<file path="src/rtl/mem_arbiter.sv">
// Shares one single-port memory between instruction fetch and load/store data; grants are combinational, read data returns one cycle after grant.
// Optional MEM_ARB_RR_EN: round-robin contention instead of data priority with a MAX_HOLD starvation guard.
module mem_arbiter #(
  parameter int unsigned MAX_HOLD = 4
) (
  input  logic        clk,
  input  logic        rst,
  input  logic        if_req,
  input  logic [15:0] if_addr,
  output logic        if_gnt,
  output logic        if_rvalid,
  output logic [15:0] if_rdata,
  input  logic        d_req,
  input  logic        d_we,
  input  logic [15:0] d_addr,
  input  logic [15:0] d_wdata,
  output logic        d_gnt,
  output logic        d_rvalid,
  output logic [15:0] d_rdata,
  output logic        mem_ren,
  output logic        mem_wen,
  output logic [15:0] mem_addr,
  output logic [15:0] mem_wdata,
  input  logic [15:0] mem_rdata
);

  typedef enum logic [1:0] {OWN_NONE, OWN_IF, OWN_D} owner_e;

  owner_e      rd_owner_q, rd_owner_d;
  logic [15:0] if_rdata_q, d_rdata_q;
  logic        if_win, d_win;
  logic        contend;

  assign contend = if_req & d_req;

`ifdef MEM_ARB_RR_EN
  logic last_d_q;

  always_comb begin
    if_win = if_req;
    d_win  = d_req;
    if (contend) begin
      if_win = last_d_q;
      d_win  = ~last_d_q;
    end
  end

  // Only contended cycles move the round-robin pointer.
  always_ff @(posedge clk or negedge rst) begin
    if (!rst)         last_d_q <= 1'b1;
    else if (contend) last_d_q <= d_win;
  end
`else
  logic [3:0] hold_cnt_q, hold_cnt_d;
  logic       fetch_forced;

  assign fetch_forced = (hold_cnt_q == 4'(MAX_HOLD));

  always_comb begin
    if_win = if_req;
    d_win  = d_req;
    if (contend) begin
      if_win = fetch_forced;
      d_win  = ~fetch_forced;
    end
  end

  always_comb begin
    hold_cnt_d = hold_cnt_q;
    if (!if_req || if_win)
      hold_cnt_d = 4'd0;
    else if (d_win && (hold_cnt_q < 4'(MAX_HOLD)))
      hold_cnt_d = hold_cnt_q + 4'd1;
  end

  always_ff @(posedge clk or negedge rst) begin
    if (!rst) hold_cnt_q <= 4'd0;
    else      hold_cnt_q <= hold_cnt_d;
  end
`endif

  // Reset gates the combinational request path so nothing reaches memory while rst is low.
  always_comb begin
    if_gnt    = 1'b0;
    d_gnt     = 1'b0;
    mem_ren   = 1'b0;
    mem_wen   = 1'b0;
    mem_addr  = 16'd0;
    mem_wdata = 16'd0;
    if (rst) begin
      if (if_win) begin
        if_gnt   = 1'b1;
        mem_ren  = 1'b1;
        mem_addr = if_addr;
      end else if (d_win) begin
        d_gnt     = 1'b1;
        mem_ren   = ~d_we;
        mem_wen   = d_we;
        mem_addr  = d_addr;
        mem_wdata = d_wdata;
      end
    end
  end

  always_comb begin
    rd_owner_d = OWN_NONE;
    if (if_gnt)              rd_owner_d = OWN_IF;
    else if (d_gnt && !d_we) rd_owner_d = OWN_D;
  end

  always_ff @(posedge clk or negedge rst) begin
    if (!rst) begin
      rd_owner_q <= OWN_NONE;
      if_rdata_q <= 16'd0;
      d_rdata_q  <= 16'd0;
    end else begin
      rd_owner_q <= rd_owner_d;
      if (rd_owner_q == OWN_IF) if_rdata_q <= mem_rdata;
      if (rd_owner_q == OWN_D)  d_rdata_q  <= mem_rdata;
    end
  end

  // Owner sees live memory data; the other port keeps showing its last response.
  assign if_rvalid = (rd_owner_q == OWN_IF);
  assign d_rvalid  = (rd_owner_q == OWN_D);
  assign if_rdata  = if_rvalid ? mem_rdata : if_rdata_q;
  assign d_rdata   = d_rvalid  ? mem_rdata : d_rdata_q;

endmodule

</file>
<file path="config.mk">
export PLATFORM = asap7
export DESIGN_NAME = mem_arbiter
export DESIGN_NICKNAME = d
export VERILOG_FILES = /design/src/rtl/mem_arbiter.sv
export SDC_FILE = /design/constraint.sdc
export NUM_CORES = 1
export LEC_CHECK = 0
export BUFFER_PORTS_ARGS = -buffer_cell BUFx2_ASAP7_75t_R
export CELL_PAD_IN_SITES_DETAIL_PLACEMENT = 1
export CELL_PAD_IN_SITES_GLOBAL_PLACEMENT = 2
export CORE_ASPECT_RATIO = 1.75
export CORE_UTILIZATION = 24
export CORNER = WC
export CTS_CLUSTER_SIZE = 8
export DETAILED_ROUTE_END_ITERATION = 12
export PLACE_DENSITY_LB_ADDON = 0.1
export SLEW_MARGIN = 20
export SYNTH_ARGS = -nofsm -noshare
export SYNTH_HDL_FRONTEND = slang
export SYNTH_SLANG_ARGS = --single-unit
</file>
<file path="constraint.sdc">
# times in ps, capacitances in fF
create_clock -name clk -period 310 [get_ports clk]
set_input_delay 0 -clock clk [delete_from_list [all_inputs] [get_ports clk]]
set_output_delay 0 -clock clk [all_outputs]
set_load 2 [all_outputs]
</file>
==> results.md, run 1 <==
* Status: finished, violations left
* Failing checks: setup timing
* H-Tree Depth at 2
* Bufs on Longest Clock Path at 2
* Most used cell, CP: BUFx6f
* Setup Skew at 4.00 ps
* Clock Sinks at 38
* Drt drc at 0
* VDD IR max at 1770 uV
* Fillcell total at 864
* 1st-pass router iterations at 3
* Setup Crit Path Kind: reg2out
* Highest-delay cell along the critical path: DFFASRHQNx1
* Post-layout net count at 534
* Post-synthesis sequential area ratio at 0.465
* Hold Path Class: in2async
* Boundary pin count at 139
* Min Tclk post-route at 422 ps
* Synth area leaders: DFFASRHQNx1 46%, OA21x2 16%, AND3x1 10%, NAND2x1 9.6%, AND2x4 4.2%
* Period Utilization, post-route at 1.36
* GRT Total Usage at 0.0733
* Vias in the first global route at 3319
* Vias per cell at 5.23
* Max Fclk at 2.37 GHz
* Clk root buf: BUFx4
* Clock latency on the worst-skew pair at 79 ps
* Max-slew violations at 0
* CP peak stage delay at 103 ps
* Total routed wirelength at 1040 um
* Row count at 55
* Syn Inst Count at 215
* Pre-CTS setup slack at -33.8 ps
* Share of the synthesized area in the top cell type at 0.465
* Largest net degree at the start of global routing at 29
* Setup violations, final at 97
* Die X at 10.6 um
* Overflow after GRT at 0
* CTS tree: done
* Max-Cap Viols at 0
* Vias at 3011
* CP Launch Type: register
* CP endpoint kind: primary output
* Initial DRC count at 67
* Cts bufs inserted at 5
* Max FO, Critical Path at 16
* Area delta synth->final at 91.6%
* Clock transition at path regs at 34 ps
* Drt wl/cell at 1.81 um
* WHS at 3.79 ps
* Worst slew pin tran at 189 ps
* Crit-path cells: NAND2x1, OR4x2, BUFx6f, AND3x1, OA21x2, BUFx6f
* Slew headroom at 0.411
* Post-layout util at 0.469
* Crit path arrival time at 422 ps
* Synthesis warning total at 1
* Die Y at 17.0 um
* Leakage power at 769 nW
* Die area at 180 um2
* Post-Syn Area at 31.0 um2
* Post-DP HPWL at 719 um
* P per Cell Area at 6720 mW/mm2
* Layout cell share with drive strength beyond 1 at 0.730
* Post-Syn Area per Cell at 0.144 um2
* Final antenna-violating net count at 0
* Core ar. at 127 um2
* IO Port Bufs at 138
* Yosys reg bits at 38
* Global-route wire length before repair at 1660 um
* Crit path required time at 310 ps
* Cell taking the most area after synthesis: DFFASRHQNx1
* Setup ws final at -112 ps
* RePlAce Congestion at 0.522
* Synth unique cells at 19
* Ant diodes at 0
* Starting Density at 0.245
* Hold Fails Final Rpt at 0
* RSZ-0062 raised after global routing: yes
## per-layer routing
layer,track usage,up-vias,routed length (um)
M3,0.167,171,564
M5,0.0370,2,76
M2,0.127,1579,325
M7,0,-,0
M1,-,1182,-
M6,0,0,0
M4,0.0244,77,76
## where the power goes
part / internal [mW] / switching, mW
sequential: 0.123 / 0.0143
combinational: 0.124 / 0.0712
clock: 0.0288 / 0.0371
## through the flow
| step | instances | TNS [ps] | area, um2 | total power, mW |
|---|---|---|---|---|
| final | 576 | -6398 | 59.4 | 0.399 |
| after global routing | 576 | -7572 | 59.4 | 0.413 |
| after CTS | 576 | -6474 | 58.1 | 0.393 |
| after detailed placement | 501 | -1047 | 46.2 | 0.257 |
| after global placement | 501 | -804 | 46.2 | 0.257 |
| after floorplan | 252 | -337 | 32.8 | 0.209 |
## synthesized netlist by cell type
master / instances
OA21x2: 48
DFFASRHQNx1: 38
AND3x1: 37
NAND2x1: 34
BUFx2: 15
AND2x2: 11
INVx1: 10
AND2x4: 9
AO21x1: 2
AO22x1: 2
AND4x1: 1
AO31x2: 1
BUFx12f: 1
BUFx6f: 1
OR2x2: 1
OR3x1: 1
OR4x2: 1
TIEHIx1: 1
XNOR2x2: 1
## layout by cell type (no fill, tap or decap)
master | synthesis | routed
AND2x2 | 11 | 10
BUFx4 | 0 | 5
OA21x2 | 48 | 48
BUFx4f | 0 | 1
AO21x1 | 2 | 2
NAND2x2 | 0 | 31
AO31x2 | 1 | 3
XNOR2x2 | 1 | 1
INVx2 | 0 | 2
BUFx2 | 15 | 124
OR3x1 | 1 | 1
INVx1 | 10 | 6
BUFx3 | 0 | 34
AND2x4 | 9 | 10
AND3x1 | 37 | 35
BUFx6f | 1 | 60
OR2x6 | 0 | 1
BUFx12f | 1 | 4
INVx4 | 0 | 1
DFFASRHQNx1 | 38 | 38
TIEHIx1 | 1 | 38
INVx3 | 0 | 2
AND3x2 | 0 | 2
AND4x1 | 1 | 1
AO22x1 | 2 | 2
NAND2x1 | 34 | 3
OR4x2 | 1 | 1
## sequential cells by signal (all words and copies together), names as in the netlist
| signal | cells |
|---|---|
| rd_owner_q | 2 |
| if_rdata_q | 16 |
| d_rdata_q | 16 |
| hold_cnt_q | 4 |
## worst max-delay path: cells and delay by family, from the launching register on
family | cells | cell delay (ps)
AO/OA/AOI/OAI | 1 | 37
flip-flops | 1 | 103
AND/OR/NAND/NOR | 3 | 131
buffers and inverters | 2 | 66
## kinds of logic (layout without fill, tap and decap cells)
family	after synthesis	after routing	share of synthesized area
AO/OA/AOI/OAI	53	55	0.180
AND/OR/NAND/NOR	95	95	0.286
other	1	38	0.00141
buffers and inverters	27	239	0.0626
XOR/XNOR	1	1	0.00517
flip-flops	38	38	0.465
## final timing paths
| check | start | slack, ps | endpoint | cells after the start |
|---|---|---|---|---|
| setup / recovery | hold_cnt_q[0] | -112 | mem_addr[9] | 6 |
| hold / removal | rst | 4 | rd_owner_q[1] | 3 |
| setup reg to reg | hold_cnt_q[2] | -45 | hold_cnt_q[1] | 5 |
| hold reg to reg | d_rdata_q[7] | 102 | d_rdata_q[7] | 2 |
| max in group asynchronous | rst | 259 | d_rdata_q[10] | 3 |
| min in group clk | mem_rdata[5] | 7 | if_rdata_q[5] | 4 |
## final cells by class
class                      count  area (um2)  share of cell area
tap                          110        3.21              0.0540
clock inverter                 1      0.0729             0.00123
multi-input combinational    151        17.1               0.287
clock buffer                   7       0.656              0.0110
timing repair buffer         221        21.8               0.367
inverter                      10       0.539             0.00908
tie                           38        1.66              0.0280
sequential                    38        14.4               0.243
## what timing repair did
action | 4_1_cts | 5_1_grt
hold buffers | 28 | 0
setup buffers | 30 | 11
pin swaps | 4 | 5
hold endpoints to repair | 75 | 0
gates resized for setup | 164 | 38
endpoints found under the setup margin | 72 | 100
cloned | 9 | 0
Note: power is estimated with default switching activity, not from simulation.
==> inputs of run 2 (changes only) <==
--- a/config.mk
+++ b/config.mk
@@ -5,14 +5,15 @@
 export SDC_FILE = /design/constraint.sdc
 export NUM_CORES = 1
 export LEC_CHECK = 0
-export BUFFER_PORTS_ARGS = -buffer_cell BUFx2_ASAP7_75t_R
 export CELL_PAD_IN_SITES_DETAIL_PLACEMENT = 1
 export CELL_PAD_IN_SITES_GLOBAL_PLACEMENT = 2
 export CORE_ASPECT_RATIO = 1.75
-export CORE_UTILIZATION = 24
+export CORE_UTILIZATION = 30
 export CORNER = WC
 export CTS_CLUSTER_SIZE = 8
 export DETAILED_ROUTE_END_ITERATION = 12
+export DONT_BUFFER_PORTS = 1
+export HOLD_SLACK_MARGIN = 5.0
 export PLACE_DENSITY_LB_ADDON = 0.1
 export SLEW_MARGIN = 20
 export SYNTH_ARGS = -nofsm -noshare
==> constraint.sdc (replaced) <==
# times in ps, capacitances in fF
create_clock -name clk -period 480 [get_ports clk]
set_input_delay 0 -clock clk [delete_from_list [all_inputs] [get_ports clk]]
set_output_delay 0 -clock clk [all_outputs]
set_load 2 [all_outputs]
==> results.md, run 2 (synthesis results as in run 1) <==
* Status: finished clean
* Vias in the first global route at 2612 (-21%)
* Initial DRC count at 31 (-54%)
* Clock network power share at 0.233 (+0.068)
* Commonest non-fill, non-tap cells in the layout: 82 x BUFx2, 48 x OA21x2, 38 x DFFASRHQNx1, 38 x TIEHIx1, 37 x AND3x1
* IO Port Bufs at 0 (-100%)
* Clock Sinks at 38 (unchanged)
* Drt drc at 0 (unchanged)
* Clock transition at path regs at 34 ps (about the same)
* Max-slew violations at 0 (unchanged)
* Final antenna-violating net count at 0 (unchanged)
* Net Sw Frac at 0.318 (+0.0106)
* Largest net degree at the start of global routing at 39 (+34%)
* # hold bufs at CTS at 83 (+200%)
* Layer with the highest usage: M3
* GRT Total Usage at 0.0710 (-0.00232)
* Vias per cell at 5.66 (+8.3%)
* Storage element area at 14.4 um2 (unchanged)
* M2 Use GR at 0.120 (-0.00697)
* RSZ-0062 raised after global routing: no
* Bufs on Longest Clock Path at 2 (unchanged)
* Design internal power at 0.134 mW (-52%)
* Die Y at 15.4 um (-9.3%)
* Commonest non-fill, non-tap cell in the layout: BUFx2
* Setup violations, final at 0 (-100%)
* Max-Cap Viols at 0 (unchanged)
* NetSw at 0.0625 mW (-49%)
* Area occupied by multi-input gates at 14.6 um2 (-14%)
* Max FO, Critical Path at 16 (unchanged)
* Setup_tns at 0 ps (+6398 ps)
* H-Tree Depth at 2 (unchanged)
* Boundary pin count at 139 (unchanged)
* Drt wl/cell at 2.00 um (+10%)
* Starting Density at 0.308 (+0.0631)
* Crit path arrival time at 431 ps (+9 ps)
* Post-DP HPWL at 571 um (-21%)
* Total routed wirelength at 854 um (-18%)
* Global-route wire length before repair at 1310 um (-21%)
* Max Fclk at 2.32 GHz
* Die area at 150 um2 (-17%)
* M4 global-route usage at 0.0403 (+0.0159)
* Period Utilization, post-route at 0.898
* Core ar. at 101 um2 (-20%)
* Hold Fails Final Rpt at 0 (unchanged)
* Comb pwr share at 0.336 (-0.156)
* CP Launch Type: register
* CTS tree: done
* Overflow after GRT at 0 (unchanged)
* Leakage power at 402 nW (-48%)
* RePlAce Congestion at 0.529 (+1.4%)
* Placed cell area at 34.2 um2 (-26%)
* Slew headroom at 0.273 (-0.138)
* Cts bufs inserted at 5 (unchanged)
* Reg-to-reg setup timing slack at 93 ps (+138 ps)
* Grt M3 use at 0.145 (-0.0221)
* Vias at 2418 (-20%)
* Die X at 9.68 um (-8.6%)
* Min Tclk post-route at 431 ps
* Largest regs: d_rdata_q: 16 flops, if_rdata_q: 16 flops, hold_cnt_q: 4 flops
* Clock latency on the worst-skew pair at 80 ps (about the same)
* Worst slew pin tran at 233 ps (+44.1 ps)
* Clk root buf: BUFx4
* CP endpoint kind: primary output
* Setup Crit Path Kind: reg2out
* Layout cell share with drive strength beyond 1 at 0.505 (-0.225)
* Setup Skew at 4.63 ps (+0.624 ps)
* Row count at 49 (-11%)
* Final Cell Area at 41.2 um2 (-31%)
* Fillcell total at 656 (-24%)
* Ant diodes at 0 (unchanged)
* 1st-pass router iterations at 3 (unchanged)
* P per Cell Area at 4760 mW/mm2 (-29%)
* Hold Path Class: in2reg
* Post-CTS setup buffer count at 0 (-100%)
* Sequential power share at 0.431 (+0.088)
* Area delta synth->final at 33.1%
* VDD IR max at 1250 uV (-29%)
* Crit path required time at 480 ps (+170 ps)
* Post-layout net count at 397 (-26%)
-- run 2: changes by cell type in the layout (fill, tap and decap cells not counted), moves of 4 or more --
cell	change
BUFx12f	-4
BUFx2	-42
BUFx3	-32
BUFx6f	-58
INVx1	+4
NAND2x1	+31
NAND2x2	-31
-- run 2: per-stage QoR --
stage	setup slack, ps	hold WS, ps	power (mW)	util	cells
final	49.2	16.4	0.196	0.409	427
after global routing	28.8	11.5	0.204	0.409	427
after CTS	42.8	11.3	0.199	0.409	427
after detailed placement	124	-26.8	0.137	0.340	336
after global placement	125	-26.8	0.137	0.340	336
after floorplan	146	-28.2	0.135	-	252
-- run 2: power by group through the flow --
| stage | Clock (mW) | Combinational [mW] | Sequential [mW] |
|---|---|---|---|
| finish | 0.0459 | 0.0660 | 0.0846 |
| global route | 0.0496 | 0.0696 | 0.0852 |
| CTS | 0.0483 | 0.0665 | 0.0845 |
| detailed placement | 0 | 0.0507 | 0.0862 |
| global placement | 0 | 0.0504 | 0.0862 |
| floorplan | 0 | 0.0488 | 0.0857 |
-- run 2: worst paths after layout --
| kind | end | cells past startpoint | from |
|---|---|---|---|
| max | mem_addr[14] | 5 | hold_cnt_q[3] |
| min | d_rdata_q[11] | 4 | mem_rdata[11] |
| max reg2reg | if_rdata_q[10] | 4 | rd_owner_q[1] |
| min reg2reg | d_rdata_q[13] | 2 | d_rdata_q[13] |
| max in group asynchronous | d_rdata_q[7] | 5 | rst |
| min in group asynchronous | if_rdata_q[3] | 5 | rst |
-- run 2: worst max-delay path, stage by stage (launching register included) --
cell and delay [ps]:
DFFASRHQNx1 110, NAND2x1 24, OR4x2 74, BUFx2 59, AND3x1 39, OA21x2 42
-- run 2: cell type report --
cell class                      count  area share
Inverter                           10      0.0106
Sequential cell                    38       0.349
Tie cell                           38      0.0403
Multi-Input combinational cell    149       0.354
Tap cell                           98      0.0693
Clock inverter                      2     0.00353
Clock buffer                        6      0.0166
Timing Repair Buffer               86       0.156
-- run 2: layer usage --
| layer | wire (um) | vias to the layer above |
|---|---|---|
| M4 | 107 | 80 |
| M1 | - | 902 |
| M6 | 0 | 0 |
| M2 | 255 | 1255 |
| M7 | 0 | - |
| M5 | 74 | 0 |
| M3 | 416 | 181 |
==> inputs of run 3 (changes only) <==
==> constraint.sdc (replaced) <==
# times in ps, capacitances in fF
create_clock -name clk -period 380 [get_ports clk]
set_input_delay 0 -clock clk [delete_from_list [all_inputs] [get_ports clk]]
set_output_delay 0 -clock clk [all_outputs]
set_load 2 [all_outputs]
==> results.md, run 3 (synthesis results as in run 1) <==
* VDD IR max at 1860 uV (+49%)
* Max FO, Critical Path at 10 (-6)
* CP endpoint kind: primary output
* Worst slew pin tran at 106 ps (-127 ps)
* Die Y at 15.4 um (unchanged)
* Boundary pin count at 139 (unchanged)
* Drt drc at 0 (unchanged)
* IO Port Bufs at 0 (unchanged)
* Post-layout net count at 410 (+3.3%)
* M3 WL at 447 um (+7.5%)
* Period Utilization, post-route at 1.03
* Row count at 49 (unchanged)
* Leakage power at 435 nW (+8.4%)
* Vias at 2542 (+5.1%)
* Failing checks: setup timing
* Clock Sinks at 38 (unchanged)
* Starting Density at 0.308 (unchanged)
* Setup ws final at -12.6 ps (-61.8 ps)
* Max-slew violations at 0 (unchanged)
* Inst Count DP at 339 (+0.89%)
* Worst reg2reg path depth at 7 (+3)
* CP peak stage delay at 98 ps (-13 ps)
* M4 WL at 100 um (-6.5%)
* Final non-filler cell total at 439 (+2.8%)
* Net Sw Frac at 0.301 (-0.0166)
* Sequential power share at 0.415 (-0.016)
* Min Tclk post-route at 393 ps
* Pre-CTS setup slack at 51.6 ps (-72.3 ps)
* Placed cell area at 34.6 um2 (+1.2%)
* Layout cell share with drive strength beyond 1 at 0.525 (+0.0204)
* Post-DP HPWL at 565 um (-1.1%)
* Area delta synth->final at 39.2%
* GRT Total Usage at 0.0732 (+0.00226)
* Bufs and invs on worst path at 1 (unchanged)
* Setup Skew at 4.44 ps (-0.188 ps)
* Die X at 9.68 um (unchanged)
* NetSw at 0.0775 mW (+24%)
* CTS tree: done
* Setup violations, final at 34 (+34)
* Global-route wire length before repair at 1350 um (+3.2%)
* Crit path arrival time at 393 ps (-38 ps)
* Final Cell Area at 43.1 um2 (+4.6%)
* Ant diodes at 0 (unchanged)
* Max-Cap Viols at 0 (unchanged)
* CP Launch Type: register
* Overflow after GRT at 0 (unchanged)
* Clock transition at path regs at 32 ps (-2 ps)
* Cts bufs inserted at 5 (unchanged)
* 1st-pass router iterations at 3 (unchanged)
* Initial DRC count at 48 (+55%)
* Final antenna-violating net count at 0 (unchanged)
* Status: finished, violations left
* Commonest non-fill, non-tap cells in the layout: 87 x BUFx2, 48 x OA21x2, 38 x DFFASRHQNx1, 38 x TIEHIx1, 36 x AND3x1
* RSZ-0062 raised after global routing: yes
* Design internal power at 0.179 mW (+34%)
* Hold Fails Final Rpt at 0 (unchanged)
* H-Tree Depth at 2 (unchanged)
* Setup Crit Path Kind: reg2out
* Clock latency on the worst-skew pair at 79 ps (about the same)
* Commonest non-fill, non-tap cell in the layout: BUFx2
* RePlAce Congestion at 0.514 (-2.8%)
* Highest-delay cell along the critical path: DFFASRHQNx1
* Clock network power share at 0.250 (+0.017)
* Slew headroom at 0.670 (+0.397)
* Comb pwr share at 0.335 (about the same)
* Fillcell total at 665 (+1.4%)
* CP top delay family: simple AND/OR/NAND/NOR gates
* Max Fclk at 2.55 GHz
* Area occupied by multi-input gates at 15.4 um2 (+5.3%)
* Clk root buf: BUFx4
* Crit-path cells: NAND2x1, OR4x2, BUFx3, AND3x1, OA21x2
* Drt wl/cell at 2.00 um (unchanged)
* Die area at 150 um2 (unchanged)
* Vias per cell at 5.79 (+2.3%)
* Critical path depth at 5 (unchanged)
* Wl on M2 at 258 um (+1.2%)
* Vias in the first global route at 2688 (+2.9%)
* Largest net degree at the start of global routing at 39 (unchanged)
* Largest regs: d_rdata_q: 16 flops, if_rdata_q: 16 flops, hold_cnt_q: 4 flops
* Bufs on Longest Clock Path at 2 (unchanged)
* Tot Pwr at 0.257 mW (+31%)
* Storage element area at 14.4 um2 (unchanged)
* Crit path required time at 380 ps (-100 ps)
* P per Cell Area at 5960 mW/mm2 (+25%)
* Total routed wirelength at 878 um (+2.8%)
* Core ar. at 101 um2 (unchanged)
* Hold Path Class: in2async
[run 3: cell count changes in the layout (fill, tap and decap cells not counted)]
cell,previous run,this run
AND2x2,11,10
AND2x4,9,10
AND3x1,37,36
AND3x2,0,1
AO31x2,1,4
BUFx10,0,2
BUFx2,82,87
BUFx3,2,3
BUFx6f,2,6
BUFx8,1,0
INVx3,2,0
[run 3: worst paths after layout]
check | startpoint | end | slack, ps
worst min register to register | if_rdata_q[7] | if_rdata_q[7] | 105
worst min-delay path | rst | d_rdata_q[3] | 13
worst max register to register | hold_cnt_q[3] | hold_cnt_q[1] | 17
max in group asynchronous | rst | if_rdata_q[9] | 326
min in group clk | mem_rdata[7] | if_rdata_q[7] | 18
worst max-delay path | hold_cnt_q[0] | mem_addr[14] | -13
[run 3: stage by stage]
step | TNS, ps | hold slack (ps) | utilization
6_report | -335 | 13.1 | 0.428
5_1_grt | -918 | 12.9 | 0.428
4_1_cts | -503 | 11.6 | 0.428
3_5_place_dp | 0 | -26.8 | 0.344
3_3_place_gp | 0 | -26.8 | 0.344
2_1_floorplan | 0 | -28.2 | -
[run 3: what timing repair did]
| item | CTS | global route |
|---|---|---|
| pin swaps | 0 | 0 |
| hold buffers | 84 | 0 |
| hold endpoints to repair | 76 | 0 |
| cloned | 4 | 0 |
| endpoints found under the setup margin | 34 | 35 |
| setup buffers | 5 | 0 |
[run 3: cell type report]
type                    count  area share
multi-input cells         152       0.357
flip-flops and latches     38       0.334
repair buffers             96       0.173
well taps                  98      0.0662
tie cells                  38      0.0385
clock buffers               7      0.0213
inverters                  10      0.0101
[run 3: routing by layer]
layer / vias to the layer above / share of wire / track usage
M1: 936 / - / -
M2: 1342 / 0.29 / 0.120
M3: 187 / 0.51 / 0.156
M4: 77 / 0.11 / 0.0375
M5: 0 / 0.081 / 0.0429
M6: 0 / 0 / 0
M7: - / 0 / 0
[run 3: worst register-to-register path, delay by kind of cell (launching register included)]
family,cells,stage delay [ps]
buffers and inverters,4,109
DFF,1,96
and+or+nand+nor,2,87
xor gates and xnor gates,1,47
[run 3: power by group through the flow]
stage / clock [mW] / combinational [mW] / sequential (mW)
4_1_cts: 0.0671 / 0.0869 / 0.107
3_5_place_dp: 0 / 0.0647 / 0.109
2_1_floorplan: 0 / 0.0616 / 0.108
5_1_grt: 0.0691 / 0.0909 / 0.107
3_3_place_gp: 0 / 0.0644 / 0.109
6_report: 0.0643 / 0.0862 / 0.107
